<file path="src/rtl/mips_pkg.sv">
// Shared definitions for the fetch stage and the main decoder.
//   fetch_state_t    : fetch FSM states (IDLE -> FETCH -> ISSUE -> FETCH ...)
//   DEFAULT_RESET_PC : default reset vector (word-aligned)
//   OP_J/OP_BEQ/OP_BNE: opcode values of instr[31:26] used by the decoder
//   branch_offset()  : sign-extended, word-scaled branch displacement
package mips_pkg;

  typedef enum logic [1:0] {
    IDLE  = 2'd0,
    FETCH = 2'd1,
    ISSUE = 2'd2
  } fetch_state_t;

  localparam logic [31:0] DEFAULT_RESET_PC = 32'h0000_0000;

  localparam logic [5:0] OP_J   = 6'h02;
  localparam logic [5:0] OP_BEQ = 6'h04;
  localparam logic [5:0] OP_BNE = 6'h05;

  function automatic logic [31:0] branch_offset(input logic [15:0] imm);
    return {{14{imm[15]}}, imm, 2'b00};
  endfunction

endpackage

</file>
<file path="src/rtl/next_pc_sel.sv">
// Combinational next-PC selection for the retiring instruction.
//   pc      in  32  address of the retiring instruction
//   instr   in  26  low instruction field (jump index / branch immediate);
//                   the opcode field is decoded upstream into branch/ne/jump
//   branch  in  1   conditional branch
//   ne      in  1   BNE qualifier: taken when zero==0 instead of zero==1
//   zero    in  1   ALU zero flag
//   jump    in  1   unconditional jump, has priority over branch
//   next_pc out 32  address of the next fetch (all adds modulo 2^32)
module next_pc_sel
  import mips_pkg::*;
(
  input  logic [31:0] pc,
  input  logic [25:0] instr,
  input  logic        branch,
  input  logic        ne,
  input  logic        zero,
  input  logic        jump,
  output logic [31:0] next_pc
);

  logic [31:0] pc_plus4;

  always_comb begin
    pc_plus4 = pc + 32'd4;
    next_pc  = pc_plus4;
    if (jump) begin
      next_pc = {pc_plus4[31:28], instr, 2'b00};
    end else if (branch && (zero ^ ne)) begin
      next_pc = pc_plus4 + branch_offset(instr[15:0]);
    end
  end

endmodule

</file>
<file path="src/rtl/instr_fetch_unit.sv">
// Fetch stage: holds the PC, fetches from instruction memory over req/ack and
// hands the word to the decoder/datapath over valid/ready. The next PC is
// chosen from the decoder/ALU outcome in the cycle the instruction retires.
//   clk, reset_n          clock, asynchronous active-low reset
//   imem_req/imem_addr    fetch request (held until ack) and address (= pc)
//   imem_ack/imem_rdata   request completion and instruction word
//   instr/instr_valid     registered instruction awaiting retirement
//   instr_ready           core retires instr this cycle
//   branch/ne/zero/jump   control outcome, sampled only at retirement
//   pc                    address of instr / current fetch
//   retired_cnt           retired-instruction count (wraps)
module instr_fetch_unit
  import mips_pkg::*;
#(
  parameter logic [31:0] RESET_PC = DEFAULT_RESET_PC,
  parameter int unsigned CNT_W    = 32
) (
  input  logic             clk,
  input  logic             reset_n,
  output logic             imem_req,
  output logic [31:0]      imem_addr,
  input  logic             imem_ack,
  input  logic [31:0]      imem_rdata,
  output logic [31:0]      instr,
  output logic             instr_valid,
  input  logic             instr_ready,
  input  logic             branch,
  input  logic             ne,
  input  logic             zero,
  input  logic             jump,
  output logic [31:0]      pc,
  output logic [CNT_W-1:0] retired_cnt
);

  fetch_state_t state, state_next;
  logic         capture;
  logic         retire;
  logic [31:0]  next_pc;

  always_comb begin
    state_next = state;
    capture    = 1'b0;
    retire     = 1'b0;
    case (state)
      IDLE:  state_next = FETCH;
      FETCH: begin
        if (imem_ack) begin
          capture    = 1'b1;
          state_next = ISSUE;
        end
      end
      ISSUE: begin
        if (instr_ready) begin
          retire     = 1'b1;
          state_next = FETCH;
        end
      end
      default: state_next = IDLE;
    endcase
  end

  // imem_req/instr_valid are flops loaded from the next-state decode so they
  // come straight off registers rather than through state-decode logic.
  always_ff @(posedge clk or negedge reset_n) begin
    if (!reset_n) begin
      state       <= IDLE;
      imem_req    <= 1'b0;
      instr_valid <= 1'b0;
    end else begin
      state       <= state_next;
      imem_req    <= (state_next == FETCH);
      instr_valid <= (state_next == ISSUE);
    end
  end

  next_pc_sel u_next_pc_sel (
    .pc      (pc),
    .instr   (instr[25:0]),
    .branch  (branch),
    .ne      (ne),
    .zero    (zero),
    .jump    (jump),
    .next_pc (next_pc)
  );

  always_ff @(posedge clk or negedge reset_n) begin
    if (!reset_n) begin
      pc          <= RESET_PC;
      instr       <= '0;
      retired_cnt <= '0;
    end else begin
      if (capture) begin
        instr <= imem_rdata;
      end
      if (retire) begin
        pc          <= next_pc;
        retired_cnt <= retired_cnt + CNT_W'(1);
      end
    end
  end

  assign imem_addr = pc;

endmodule
</file>
<file path="config.mk">
export PLATFORM = ihp-sg13g2
export DESIGN_NAME = instr_fetch_unit
export DESIGN_NICKNAME = d
export VERILOG_FILES = /design/src/rtl/mips_pkg.sv /design/src/rtl/next_pc_sel.sv /design/src/rtl/instr_fetch_unit.sv
export SDC_FILE = /design/constraint.sdc
export NUM_CORES = 1
export LEC_CHECK = 0
export ABC_AREA = 1
export BUFFER_PORTS_ARGS = -buffer_cell sg13g2_buf_2
export CORE_AREA = 24 24 201 204
export CTS_CLUSTER_DIAMETER = 100
export CTS_CLUSTER_SIZE = 6
export DETAILED_ROUTE_END_ITERATION = 6
export DIE_AREA = 0 0 225 228
export GPL_TIMING_DRIVEN = 1
export SLEW_MARGIN = 20
export SYNTH_ARGS = -nofsm -noshare
export SYNTH_HDL_FRONTEND = slang
export SYNTH_SLANG_ARGS = --single-unit
</file>
<file path="constraint.sdc">
create_clock -name clk -period 6.36 [get_ports clk]
set_clock_uncertainty 0.15 [all_clocks]
set_input_delay 0.954 -clock clk [delete_from_list [all_inputs] [get_ports clk]]
set_output_delay 0.954 -clock clk [all_outputs]
set_load 0.03 [all_outputs]
</file>
# --- Word-level counts from Yosys, hierarchy flattened ---
# Cells that the tools add are included.
totals:
  reg_bits: 100
  latchBits: 0
  ramBits: 0
  romBits: 0
  input_bits: 40
  out_inout_bits: 130
  wordCells: 25
  n_memories: 0
op_classes:
  n_addsub: 3
  n_mul: 0
  div: 0
  order_cmp: 0
  n_eq_ne: 4
  shifts: 0
  mux: 9
  bitwise: 1
  n_reduce_logical: 2
ops:
  columns: ["operator", "count"]
  rows:
  - ["two-way mux 32 bit", 2]
  - ["adder 32 x 1 -> 32 bit, second input constant", 1]
  - ["adder 32 x 3 -> 32 bit, second input constant", 1]
  - ["adder 32 bit", 1]
  - ["one-hot mux 2 bit (3 select lines)", 1]
  - ["equality test 2 x 1 -> 1 bit, second input constant", 2]
  - ["equality test 2 bit, second input constant", 2]
  - ["two-way mux 1 bit", 4]
  - ["two-way mux 2 bit", 2]
  - ["logical NOT 2 bit", 1]
  - ["logical AND 1 bit", 1]
  - ["XOR 1 bit", 1]

# --- Logic depth before layout (Yosys ltp) ---
# Gate-level depths: netlist of run 1.
depth:
  ltp_word: 4
  ltp_mapped: 38
  depth_no_buf: 38

# --- Modules after synthesis ---
# Synthesis of run 1 repeated with hierarchy kept, for this count alone.
unflattened:
  hier_cells: 745
  hier_area_um2: 11029.2
by_module_without_submodules:
  columns: ["mod", "instances", "cells_per_inst", "area_each_um2"]
  rows:
  - ["instr_fetch_unit", 1, 307, 7252.1]
  - ["next_pc_sel", 1, 438, 3777.2]

# --- Worst setup path after synthesis of run 1 ---
# OpenSTA, ideal clock, no wires.
synth_path:
  kind: "input to register"
  from: "in instr_ready"
  to: "reg retired_cnt[31]"
  setup_ps: 126
  arrival_ps: 3624
  required_ps: 6084
  slack_ps: 2460
  cell_stages: 33
  n_path_buf: 1
  cell_sequence: "inv_1 -> nor2_1 -> buf_8 -> inv_8 -> nor2_2 -> inv_1 -> nor2_2 -> inv_1 -> nor3_1 -> nand2_2 -> nor2b_2 -> nand3_1 -> nor2b_1 -> nand2_2 -> nor2b_2 -> nand2_2 -> nor2b_1 -> nand2_2 -> nor2b_2 -> nand2_1 -> nor2b_1 -> nand2_1 -> nor2b_2 -> nand2_1 -> nor2b_2 -> nand2_1 -> nor2b_1 -> nand2_1 -> nor2b_2 -> nand2_1 -> nor2b_1 -> nand2_1 -> xnor2_1"
synth_lines:
  columns: ["item", "line_no", "text"]
  rows:
  - ["from (decl)", "instr_fetch_unit.sv:26", "input logic instr_ready,"]
  - ["to (signal assigned)", "instr_fetch_unit.sv:97", "retired_cnt <= retired_cnt + CNT_W'(1);"]
  - ["to (decl)", "instr_fetch_unit.sv:32", "output logic [CNT_W-1:0] retired_cnt"]

==> summary.txt, run 1 <==
Clock network
  – Cts repair resizes: 0
  – Clock root buffer: buf_8
  – Clock buffer count from CTS: 17
  – CTS tree: built
  – Cts hold-fix bufs: 0
  – Post-CTS Setup Repair Bufs: 0
  – # H-tree levels: 4
  – Clk sink count: 96
  – Max clock buf depth: 2
  – Worst-skew pair later-pin latency: 0.30 ns
  – Reg clk slew, reported paths: 0.03 ns

GRT
  – Grt ovf: 0
  – Initial antenna violation count: 0
  – Vias in the first global route: 5,418
  – First-pass GRT wire length: 36,660 um
  – Largest net degree at the start of global routing: 17
  – GRT Util Overall: 6.318%

Die
  – Tap cells: 0
  – Die area: 51,300 um^2
  – Die height: 228 um
  – Rows: 46
  – Top Ports: 170
  – Core region area: 30,710 um^2
  – Die W: 225 um
  – Initial Utilization: 34.93%

Status
  – Status: complete, but fails checks
  – Failing checks: max-fanout violations

Timing
  – Relative slew slack: 77.58%
  – Max Clock Freq: 231.5 MHz
  – Setup violators final: 0
  – Max-fanout violation count: 1
  – Worst slew pin tran: 0.5621 ns
  – Unrepaired setup endpoints after global routing: false
  – Setup TNS: 0 ns
  – Final hold violations: 0
  – Final Cycle Share: 67.93%
  – WHS: 0.1287 ns
  – Fin. max-slew vios: 0
  – Fin crit period: 4.320 ns

Layout
  – Fraction of layout cells with a size suffix above 1: 24.25%
  – N_diodes: 0
  – Fin util: 41.77%
  – Nets: 970
  – Fin cells: 928
  – Layout fillers: 1,946
  – Area grow syn2layout: 19.58%

Min path
  – HP Start: retired_cnt[31]$_DFFE_PN0P_
  – Hold path cells: 1
  – Hold/Removal Path Class: register to register

Setup path
  – CP startpoint kind: primary input
  – Critical path's slowest cell: nor2_1
  – Slowest stage delay, CP: 0.43 ns
  – CP endpoint kind: register
  – Worst path required time: 6.39 ns
  – Crit Path Category: primary input to register
  – Max Fanout on Critical Path: 8
  – FF-to-FF Start: state[0]$_DFF_PN0_
  – Worst Setup SP: instr_ready
  – Worst R2R Path Depth: 32
  – Worst Path Arrival: 4.35 ns
  – Most frequent CP cell: nand2_1

Synth
  – Synthesized area per cell: 14.17 um^2
  – Post-synth top flop: dfrbpq_1
  – Simple-gate share of the synthesized area: 22.90%
  – Yosys cell types: 32
  – Largest family of logic cells by synthesized area: simple AND/OR/NAND/NOR gates
  – Xor and xnor area share after synthesis: 9.877%
  – Complex-gate fraction of the synthesized area: 12.05%
  – Flop and latch count out of synthesis: 96
  – Sequential share of the synthesized area: 43.84%
  – Multiplexer area fraction after synthesis: 1.860%
  – Yosys warns: 1
  – Cell area after synthesis: 10,730 um^2
  – Post-Syn Instances: 757

Placement
  – Buffers added on ports: 165
  – RD Place Congestion: 0.5465
  – Dpl hpwl: 20,120 um
  – Placed cells: 911

Power and ir drop
  – Worst vdd ir: 3.682 mV
  – Static Leak: 1186 nW
  – Power Density: 247.5 nW/um^2

Flow run
  – MaxCap Viol Count: 0

Drt
  – Routed wire length: 24,110 um
  – Drt first pass iters: 4
  – Avg WL per Cell: 25.98 um
  – Drc violations: 0
  – DRT antenna net count: 0
  – Metal4 WL: 234 um
  – DR vias/cell: 5.600
  – Top Metal Used: Metal4
  – Total number of vias: 5,197
  – Metal3 Wirelength: 11,370 um
  – Initial DRC Count: 213
  – Post-route Metal2 wirelength: 12,500 um
flip-flops by register name, summed over array words and instances, names as in the netlist:
| name | cells |
|---|---|
| instr | 32 |
| retired_cnt | 32 |
| imem_addr | 30 |
| instr_valid | 1 |
| state | 1 |
final timing paths:
path | slack [ns] | end
worst min register to register | 0.13 | retired_cnt[31]$_DFFE_PN0P_
min in group asynchronous | 0.74 | imem_addr[2]$_DFFE_PN0P_
worst max register to register | 2.47 | retired_cnt[31]$_DFFE_PN0P_
worst max-delay path | 2.04 | retired_cnt[31]$_DFFE_PN0P_
worst min-delay path | 0.13 | retired_cnt[31]$_DFFE_PN0P_
max in group asynchronous | 4.55 | imem_addr[26]$_DFFE_PN0P_
per-layer routing:
metal | global-route usage (%) | vias to the layer above
Metal2 | 15.14 | 2329
Metal5 | 0 | -
Metal1 | - | 2815
Metal3 | 10.61 | 53
Metal4 | 0 | 0
cell families after synthesis:
logic type,count (synthesis)
simple gates,292
buf+inv,151
compound gates,133
flops,96
xor+xnor,73
mux,11
other cells,1
worst max-delay path: cells and delay by family:
family	cells	cell delay (ns)
XOR/XNOR	1	0.09
buffers and inverters	5	0.31
AND/OR/NAND/NOR	27	3.00
synth_stat cells, types with 2 or more instances:
cell | number | area [um^2]
a221oi_1 | 11 | 159.7
buf_4 | 2 | 29.03
nand2_1 | 95 | 689.5
nand4_1 | 7 | 76.20
and2_1 | 8 | 72.58
nand2b_1 | 8 | 72.58
dfrbpq_1 | 96 | 4703
inv_2 | 2 | 14.52
nor2_1 | 81 | 587.9
o21ai_1 | 48 | 435.5
xnor2_1 | 56 | 812.9
buf_1 | 52 | 377.4
a21o_1 | 2 | 25.40
xor2_1 | 17 | 246.8
nand2_2 | 21 | 228.6
inv_1 | 90 | 489.9
nor2b_2 | 6 | 76.20
nor2_2 | 11 | 119.8
buf_8 | 3 | 70.76
mux2_1 | 11 | 199.6
nor3_1 | 4 | 36.29
nand3b_1 | 5 | 63.50
a22oi_1 | 11 | 119.3
a21oi_1 | 61 | 553.4
nand3_1 | 28 | 254.0
nor2b_1 | 15 | 136.1
power breakdown:
part / internal (mW) / switching [mW]
Sequential: 1.09 / 0.124
Combinational: 0.499 / 0.902
Clock: 0.376 / 0.179
layout by cell type (no fill, tap or decap), drive strengths merged:
| master | netlist | final |
|---|---|---|
| nand4 | 7 | 7 |
| a22oi | 11 | 11 |
| a21o | 2 | 2 |
| buf | 58 | 226 |
| nor3 | 5 | 5 |
| xor2 | 17 | 17 |
| a221oi | 11 | 11 |
| and3 | 1 | 1 |
| nor2 | 92 | 92 |
| tielo | 1 | 4 |
| nand3 | 28 | 28 |
| nand2b | 9 | 9 |
| xnor2 | 56 | 56 |
| a21oi | 61 | 61 |
| dfrbpq | 96 | 96 |
| mux2 | 11 | 11 |
| nand2 | 116 | 116 |
| nor2b | 21 | 21 |
| inv | 93 | 93 |
| o21ai | 48 | 48 |
| and2 | 8 | 8 |
| nand3b | 5 | 5 |
layout make-up:
cell class                      instances  area, um^2  area share (%)
Sequential cell                        96        4703           36.66
Clock buffer                           17       749.3           5.841
Timing Repair Buffer                  209        1816           14.16
Multi-Input combinational cell        509        5010           39.05
Tie cell                                4       29.03          0.2263
Inverter                               93       522.5           4.073
metrics by stage:
step	cell area, um^2	worst slack, ns	power [mW]
floorplan	10750	2.460	2.240
global placement	12080	1.913	2.622
finish	12830	2.040	3.176
global route	12830	1.562	3.387
CTS	12830	2.061	3.207
detailed placement	12080	1.746	2.641
Power figures use the tool's default switching activity.
==> run 2: changes to the inputs <==
==> constraint.sdc (replaced) <==
create_clock -name clk -period 3.75 [get_ports clk]
set_clock_uncertainty 0.15 [all_clocks]
set_input_delay 0.5625 -clock clk [delete_from_list [all_inputs] [get_ports clk]]
set_output_delay 0.5625 -clock clk [all_outputs]
set_load 0.03 [all_outputs]
==> run 2 against run 1 <==
- the flow still finishes with violations (max-fanout violations)
- sequential power rose by 69%
- first-iteration DRC count down 16%
- non-clock buffer count up 19
- die area is the same
- critical endpoint is now imem_addr[30]$_DFFE_PN0P_
- largest cell class unchanged
==> summary.txt, run 2 (synthesized netlist as in run 1, its figures left out) <==
Status
  – Status: complete, but fails checks
  – Failing checks: max-fanout violations

Min path
  – Hold/Removal Path Class: register to register

Timing
  – Setup violators final: 0
  – WHS: 0.1293 ns
  – Max-fanout violation count: 1
  – Fin crit period: 3.527 ns
  – Worst slew pin tran: 0.5175 ns
  – Relative slew slack: 79.36%
  – Final Cycle Share: 94.05%
  – Max Clock Freq: 283.5 MHz
  – Fin. max-slew vios: 0
  – Final hold violations: 0

Die
  – Rows: 46
  – Die W: 225 um
  – Tap cells: 0
  – Core region area: 30,710 um^2
  – Initial Utilization: 34.93%
  – Top Ports: 170
  – Die area: 51,300 um^2
  – Die height: 228 um

Placement
  – Placed cells: 913
  – Buffers added on ports: 165
  – Dpl hpwl: 20,180 um
  – RD Place Congestion: 0.5449

Drt
  – Drc violations: 0
  – DR vias/cell: 5.543
  – Initial DRC Count: 179
  – DRT antenna net count: 0
  – Avg WL per Cell: 25.82 um
  – Routed wire length: 24,450 um
  – Drt first pass iters: 6
  – Total number of vias: 5,249

Clock network
  – Clk sink count: 96
  – Clock root buffer: buf_8
  – Reg clk slew, reported paths: 0.03 ns
  – Cts hold-fix bufs: 0
  – Clock buffer count from CTS: 17
  – Worst-skew pair later-pin latency: 0.30 ns
  – CTS tree: built
  – Max clock buf depth: 2
  – # H-tree levels: 4

Setup path
  – Worst Path Arrival: 3.56 ns
  – Buf/Inv on CP: 2
  – FF-to-FF setup slack: 0.22 ns
  – CP startpoint kind: register
  – CP endpoint kind: register
  – Crit Path Category: register to register
  – Worst path required time: 3.79 ns
  – Most frequent CP cell: nand2_2
  – Slowest stage delay, CP: 0.20 ns
  – Critical path's slowest cell: dfrbpq_2
  – Max Fanout on Critical Path: 4
  – CP top delay family: simple AND/OR/NAND/NOR gates

GRT
  – Grt ovf: 0
  – Largest net degree at the start of global routing: 17
  – GRT Util Overall: 6.288%
  – Vias in the first global route: 5,387
  – Initial antenna violation count: 0
  – First-pass GRT wire length: 36,440 um

Power and ir drop
  – Worst vdd ir: 5.817 mV
  – Static Leak: 1172 nW
  – Power Density: 417.1 nW/um^2

Flow run
  – MaxCap Viol Count: 0

Layout
  – Most frequent cells in the layout: buf_2 (167), dfrbpq_1 (94), nand2_1 (93), inv_1 (90), nor2_1 (81)
  – N_diodes: 0
  – Area grow syn2layout: 21.11%
  – Fin cells: 947
  – Nets: 989
  – Fraction of layout cells with a size suffix above 1: 24.60%
  – Commonest non-fill, non-tap cell in the layout: buf_2
  – Layout fillers: 1,943
-- run 2: final cells by class --
| type | count | area [um^2] | share of cell area, % |
|---|---|---|---|
| clock buffers | 17 | 749.3 | 5.767 |
| inverters | 93 | 522.5 | 4.022 |
| multi-input cells | 509 | 5028 | 38.70 |
| flip-flops and latches | 96 | 4707 | 36.22 |
| tie cells | 4 | 29.03 | 0.2234 |
| repair buffers | 228 | 1958 | 15.07 |
-- run 2: final timing paths --
| kind | startpoint | cells past startpoint | endpoint |
|---|---|---|---|
| worst min-delay path | retired_cnt[31]$_DFFE_PN0P_ | 1 | retired_cnt[31]$_DFFE_PN0P_ |
| worst max-delay path | imem_addr[4]$_DFFE_PN0P_ | 34 | imem_addr[30]$_DFFE_PN0P_ |
| max in group asynchronous | reset_n | 4 | imem_addr[18]$_DFFE_PN0P_ |
| worst max register to register | imem_addr[4]$_DFFE_PN0P_ | 34 | imem_addr[30]$_DFFE_PN0P_ |
| worst min register to register | retired_cnt[31]$_DFFE_PN0P_ | 1 | retired_cnt[31]$_DFFE_PN0P_ |
| min in group asynchronous | reset_n | 1 | instr[4]$_DFFE_PN0P_ |
-- run 2: stage by stage --
step	setup TNS, ns	total power, mW	setup slack (ns)	instance area, um^2	utilization (%)
after CTS	0	5.451	0.04090	12850	41.85
after detailed placement	-0.2634	4.486	-0.1170	12100	39.38
after floorplan	0	3.798	0.2417	10750	-
final	0	5.419	0.2231	12990	42.30
after global placement	-0.005286	4.455	-0.005286	12100	39.38
after global routing	-0.03754	5.776	-0.01891	12990	42.30
-- run 2: timing repair --
| action | CTS | global route |
|---|---|---|
| setup buffers | 1 | 16 |
| pin swaps | 1 | 8 |
| setup endpoints to repair | 2 | 8 |
| gates cloned | 0 | 0 |
| gates resized for setup | 0 | 6 |
-- run 2: per-layer routing --
layer	routed length (um)	GRT usage, %	vias to the layer above
Metal1	-	-	2850
Metal2	12360	14.64	2351
Metal3	11610	10.84	48
Metal4	476	0.07740	0
Metal5	0	0	-
-- run 2: worst reg2reg max path, delay by kind of cell, from the launching register on --
family / cells / stage delay, ns
and+or+nand+nor: 28 / 2.44
xor gates and xnor gates: 3 / 0.40
DFF: 1 / 0.20
buffers and inverters: 2 / 0.17
AOI/OAI and AO/OA: 1 / 0.06
-- run 2: power breakdown --
| part | switching, mW | internal (mW) |
|---|---|---|
| Sequential | 0.205 | 1.86 |
| Combinational | 1.55 | 0.861 |
| Clock | 0.305 | 0.638 |
==> run 3: changes to the inputs <==
--- a/config.mk
+++ b/config.mk
@@ -13,6 +13,7 @@
 export DETAILED_ROUTE_END_ITERATION = 6
 export DIE_AREA = 0 0 225 228
 export GPL_TIMING_DRIVEN = 1
+export RECOVER_POWER = 100
 export SLEW_MARGIN = 20
 export SYNTH_ARGS = -nofsm -noshare
 export SYNTH_HDL_FRONTEND = slang
==> run 3 against run 2 <==
- critical path depth is the same
- global-route usage is the same
- the run still ends with max-fanout violations unresolved
- cell area shrank 1.8%
- wire length shrank 0.39%
- sequential power is essentially flat
- utilization shrank 0.75 points
- first-iteration DRC count shrank 0.56%
- clock-buffer cell count is the same
- sequential share of layout area grew 0.65 points
- highest routed layer unchanged
- setup slack lost 0.0061 ns
==> summary.txt, run 3 (synthesized netlist as in run 1, its figures left out) <==
Clock network
  – Reg clk slew, reported paths: 0.03 ns
  – Cts hold-fix bufs: 0
  – CTS tree: built
  – Clock buffer count from CTS: 17
  – Max clock buf depth: 2
  – Worst-skew pair later-pin latency: 0.30 ns
  – Clk sink count: 96
  – Clock root buffer: buf_8
  – # H-tree levels: 4

Layout
  – Area grow syn2layout: 18.96%
  – Fraction of layout cells with a size suffix above 1: 11.19%
  – Most frequent cells in the layout: buf_1 (188), dfrbpq_1 (94), nand2_1 (93), inv_1 (90), nor2_1 (81)
  – N_diodes: 0
  – Nets: 989
  – Fin util: 41.55%
  – Commonest non-fill, non-tap cell in the layout: buf_1
  – Fin cells: 947
  – Layout fillers: 1,994

Placement
  – Placed cells: 913
  – Buffers added on ports: 165
  – RD Place Congestion: 0.5449
  – Dpl ws: -0.1170 ns
  – Dpl hpwl: 20,180 um

Setup path
  – Max Fanout on Critical Path: 4
  – FF-to-FF Start: imem_addr[4]$_DFFE_PN0P_
  – Crit Path Category: register to register
  – Worst Setup SP: imem_addr[4]$_DFFE_PN0P_
  – CP top delay family: simple AND/OR/NAND/NOR gates
  – Slowest stage delay, CP: 0.20 ns
  – CP startpoint kind: register
  – Buf/Inv on CP: 2
  – Most frequent CP cell: nand2_2
  – Critical path's slowest cell: dfrbpq_2
  – Worst path required time: 3.78 ns
  – CP endpoint kind: register
  – Worst Path Arrival: 3.57 ns

Power and ir drop
  – Worst vdd ir: 5.803 mV
  – Switch Pwr: 2.049 mW
  – Combinational Power Share: 43.5%
  – Cell-internal power: 3.257 mW
  – Static Leak: 1171 nW
  – Sequential Power Share: 38.8%
  – Clock Power Share: 17.7%
  – Sw Ratio: 38.61%
  – Power Density: 415.8 nW/um^2

Timing
  – Final hold violations: 0
  – Worst slew pin tran: 0.5352 ns
  – Relative slew slack: 78.66%
  – Max-fanout violation count: 1
  – Setup TNS: 0 ns
  – Setup violators final: 0
  – Fin. max-slew vios: 0
  – Max Clock Freq: 283.0 MHz
  – Fin crit period: 3.533 ns
  – Setup ws final: 0.2170 ns
  – WHS: 0.1274 ns
  – Final Cycle Share: 94.21%

Die
  – Tap cells: 0
  – Rows: 46
  – Die area: 51,300 um^2
  – Top Ports: 170
  – Core region area: 30,710 um^2
  – Initial Utilization: 34.93%
  – Die height: 228 um
  – Die W: 225 um

Flow run
  – MaxCap Viol Count: 0

Drt
  – DRT antenna net count: 0
  – Avg WL per Cell: 25.72 um
  – Post-route Metal2 wirelength: 12,280 um
  – Drt first pass iters: 6
  – Drc violations: 0
  – Total number of vias: 5,263
  – Metal4 WL: 430 um
  – Top Metal Used: Metal4
  – Metal3 Wirelength: 11,650 um
  – Routed wire length: 24,350 um
  – Initial DRC Count: 178
  – DR vias/cell: 5.558

GRT
  – Vias in the first global route: 5,387
  – Initial antenna violation count: 0
  – First-pass GRT wire length: 36,440 um
  – Largest net degree at the start of global routing: 17
  – Grt ovf: 0
  – GRT Util Overall: 6.288%

Status
  – Status: complete, but fails checks
  – Failing checks: max-fanout violations

Min path
  – Hold/Removal Path Class: register to register
  – HP Start: retired_cnt[31]$_DFFE_PN0P_
-- run 3: changes by cell type in the layout (fill, tap and decap cells not counted) --
| cell | before | now |
|---|---|---|
| buf_2 | 167 | 40 |
| buf_1 | 61 | 188 |
-- run 3: timing repair --
action,in CTS,in global routing
setup endpoints to repair,2,8
pin swaps,1,8
resized for setup,0,6
setup buffers,1,16
-- run 3: metrics by stage --
| step | area (um^2) | power (mW) |
|---|---|---|
| 5_1_grt | 12760 | 5.669 |
| 2_1_floorplan | 10750 | 3.798 |
| 3_3_place_gp | 12100 | 4.455 |
| 4_1_cts | 12850 | 5.451 |
| 3_5_place_dp | 12100 | 4.486 |
| 6_report | 12760 | 5.307 |
-- run 3: path summary, 6_finish.rpt --
check	end	slack (ns)	cells after the start
min	retired_cnt[31]$_DFFE_PN0P_	0.13	1
max	imem_addr[30]$_DFFE_PN0P_	0.22	34
min reg2reg	retired_cnt[31]$_DFFE_PN0P_	0.13	1
max in group asynchronous	imem_addr[18]$_DFFE_PN0P_	2.30	4
max reg2reg	imem_addr[30]$_DFFE_PN0P_	0.22	34
min in group asynchronous	instr[4]$_DFFE_PN0P_	0.39	1
-- run 3: power by group through the flow --
stage,clock network (mW),logic (mW),registers [mW]
2_1_floorplan,0,1.46,2.34
3_3_place_gp,0,2.37,2.08
3_5_place_dp,0,2.40,2.09
4_1_cts,0.965,2.41,2.08
5_1_grt,1.01,2.56,2.10
6_report,0.941,2.31,2.06
-- run 3: layer usage --
metal   vias up  GRT usage, %
Metal1     2850             -
Metal2     2361         14.64
Metal3       52         10.84
Metal4        0       0.07740
Metal5        -             0
-- run 3: cell type report --
class	count	area, um^2	share of cell area [%]
tie	4	29.03	0.2275
sequential	96	4707	36.88
multi-input combinational	509	5028	39.39
timing repair buffer	228	1727	13.53
clock buffer	17	749.3	5.871
inverter	93	522.5	4.094
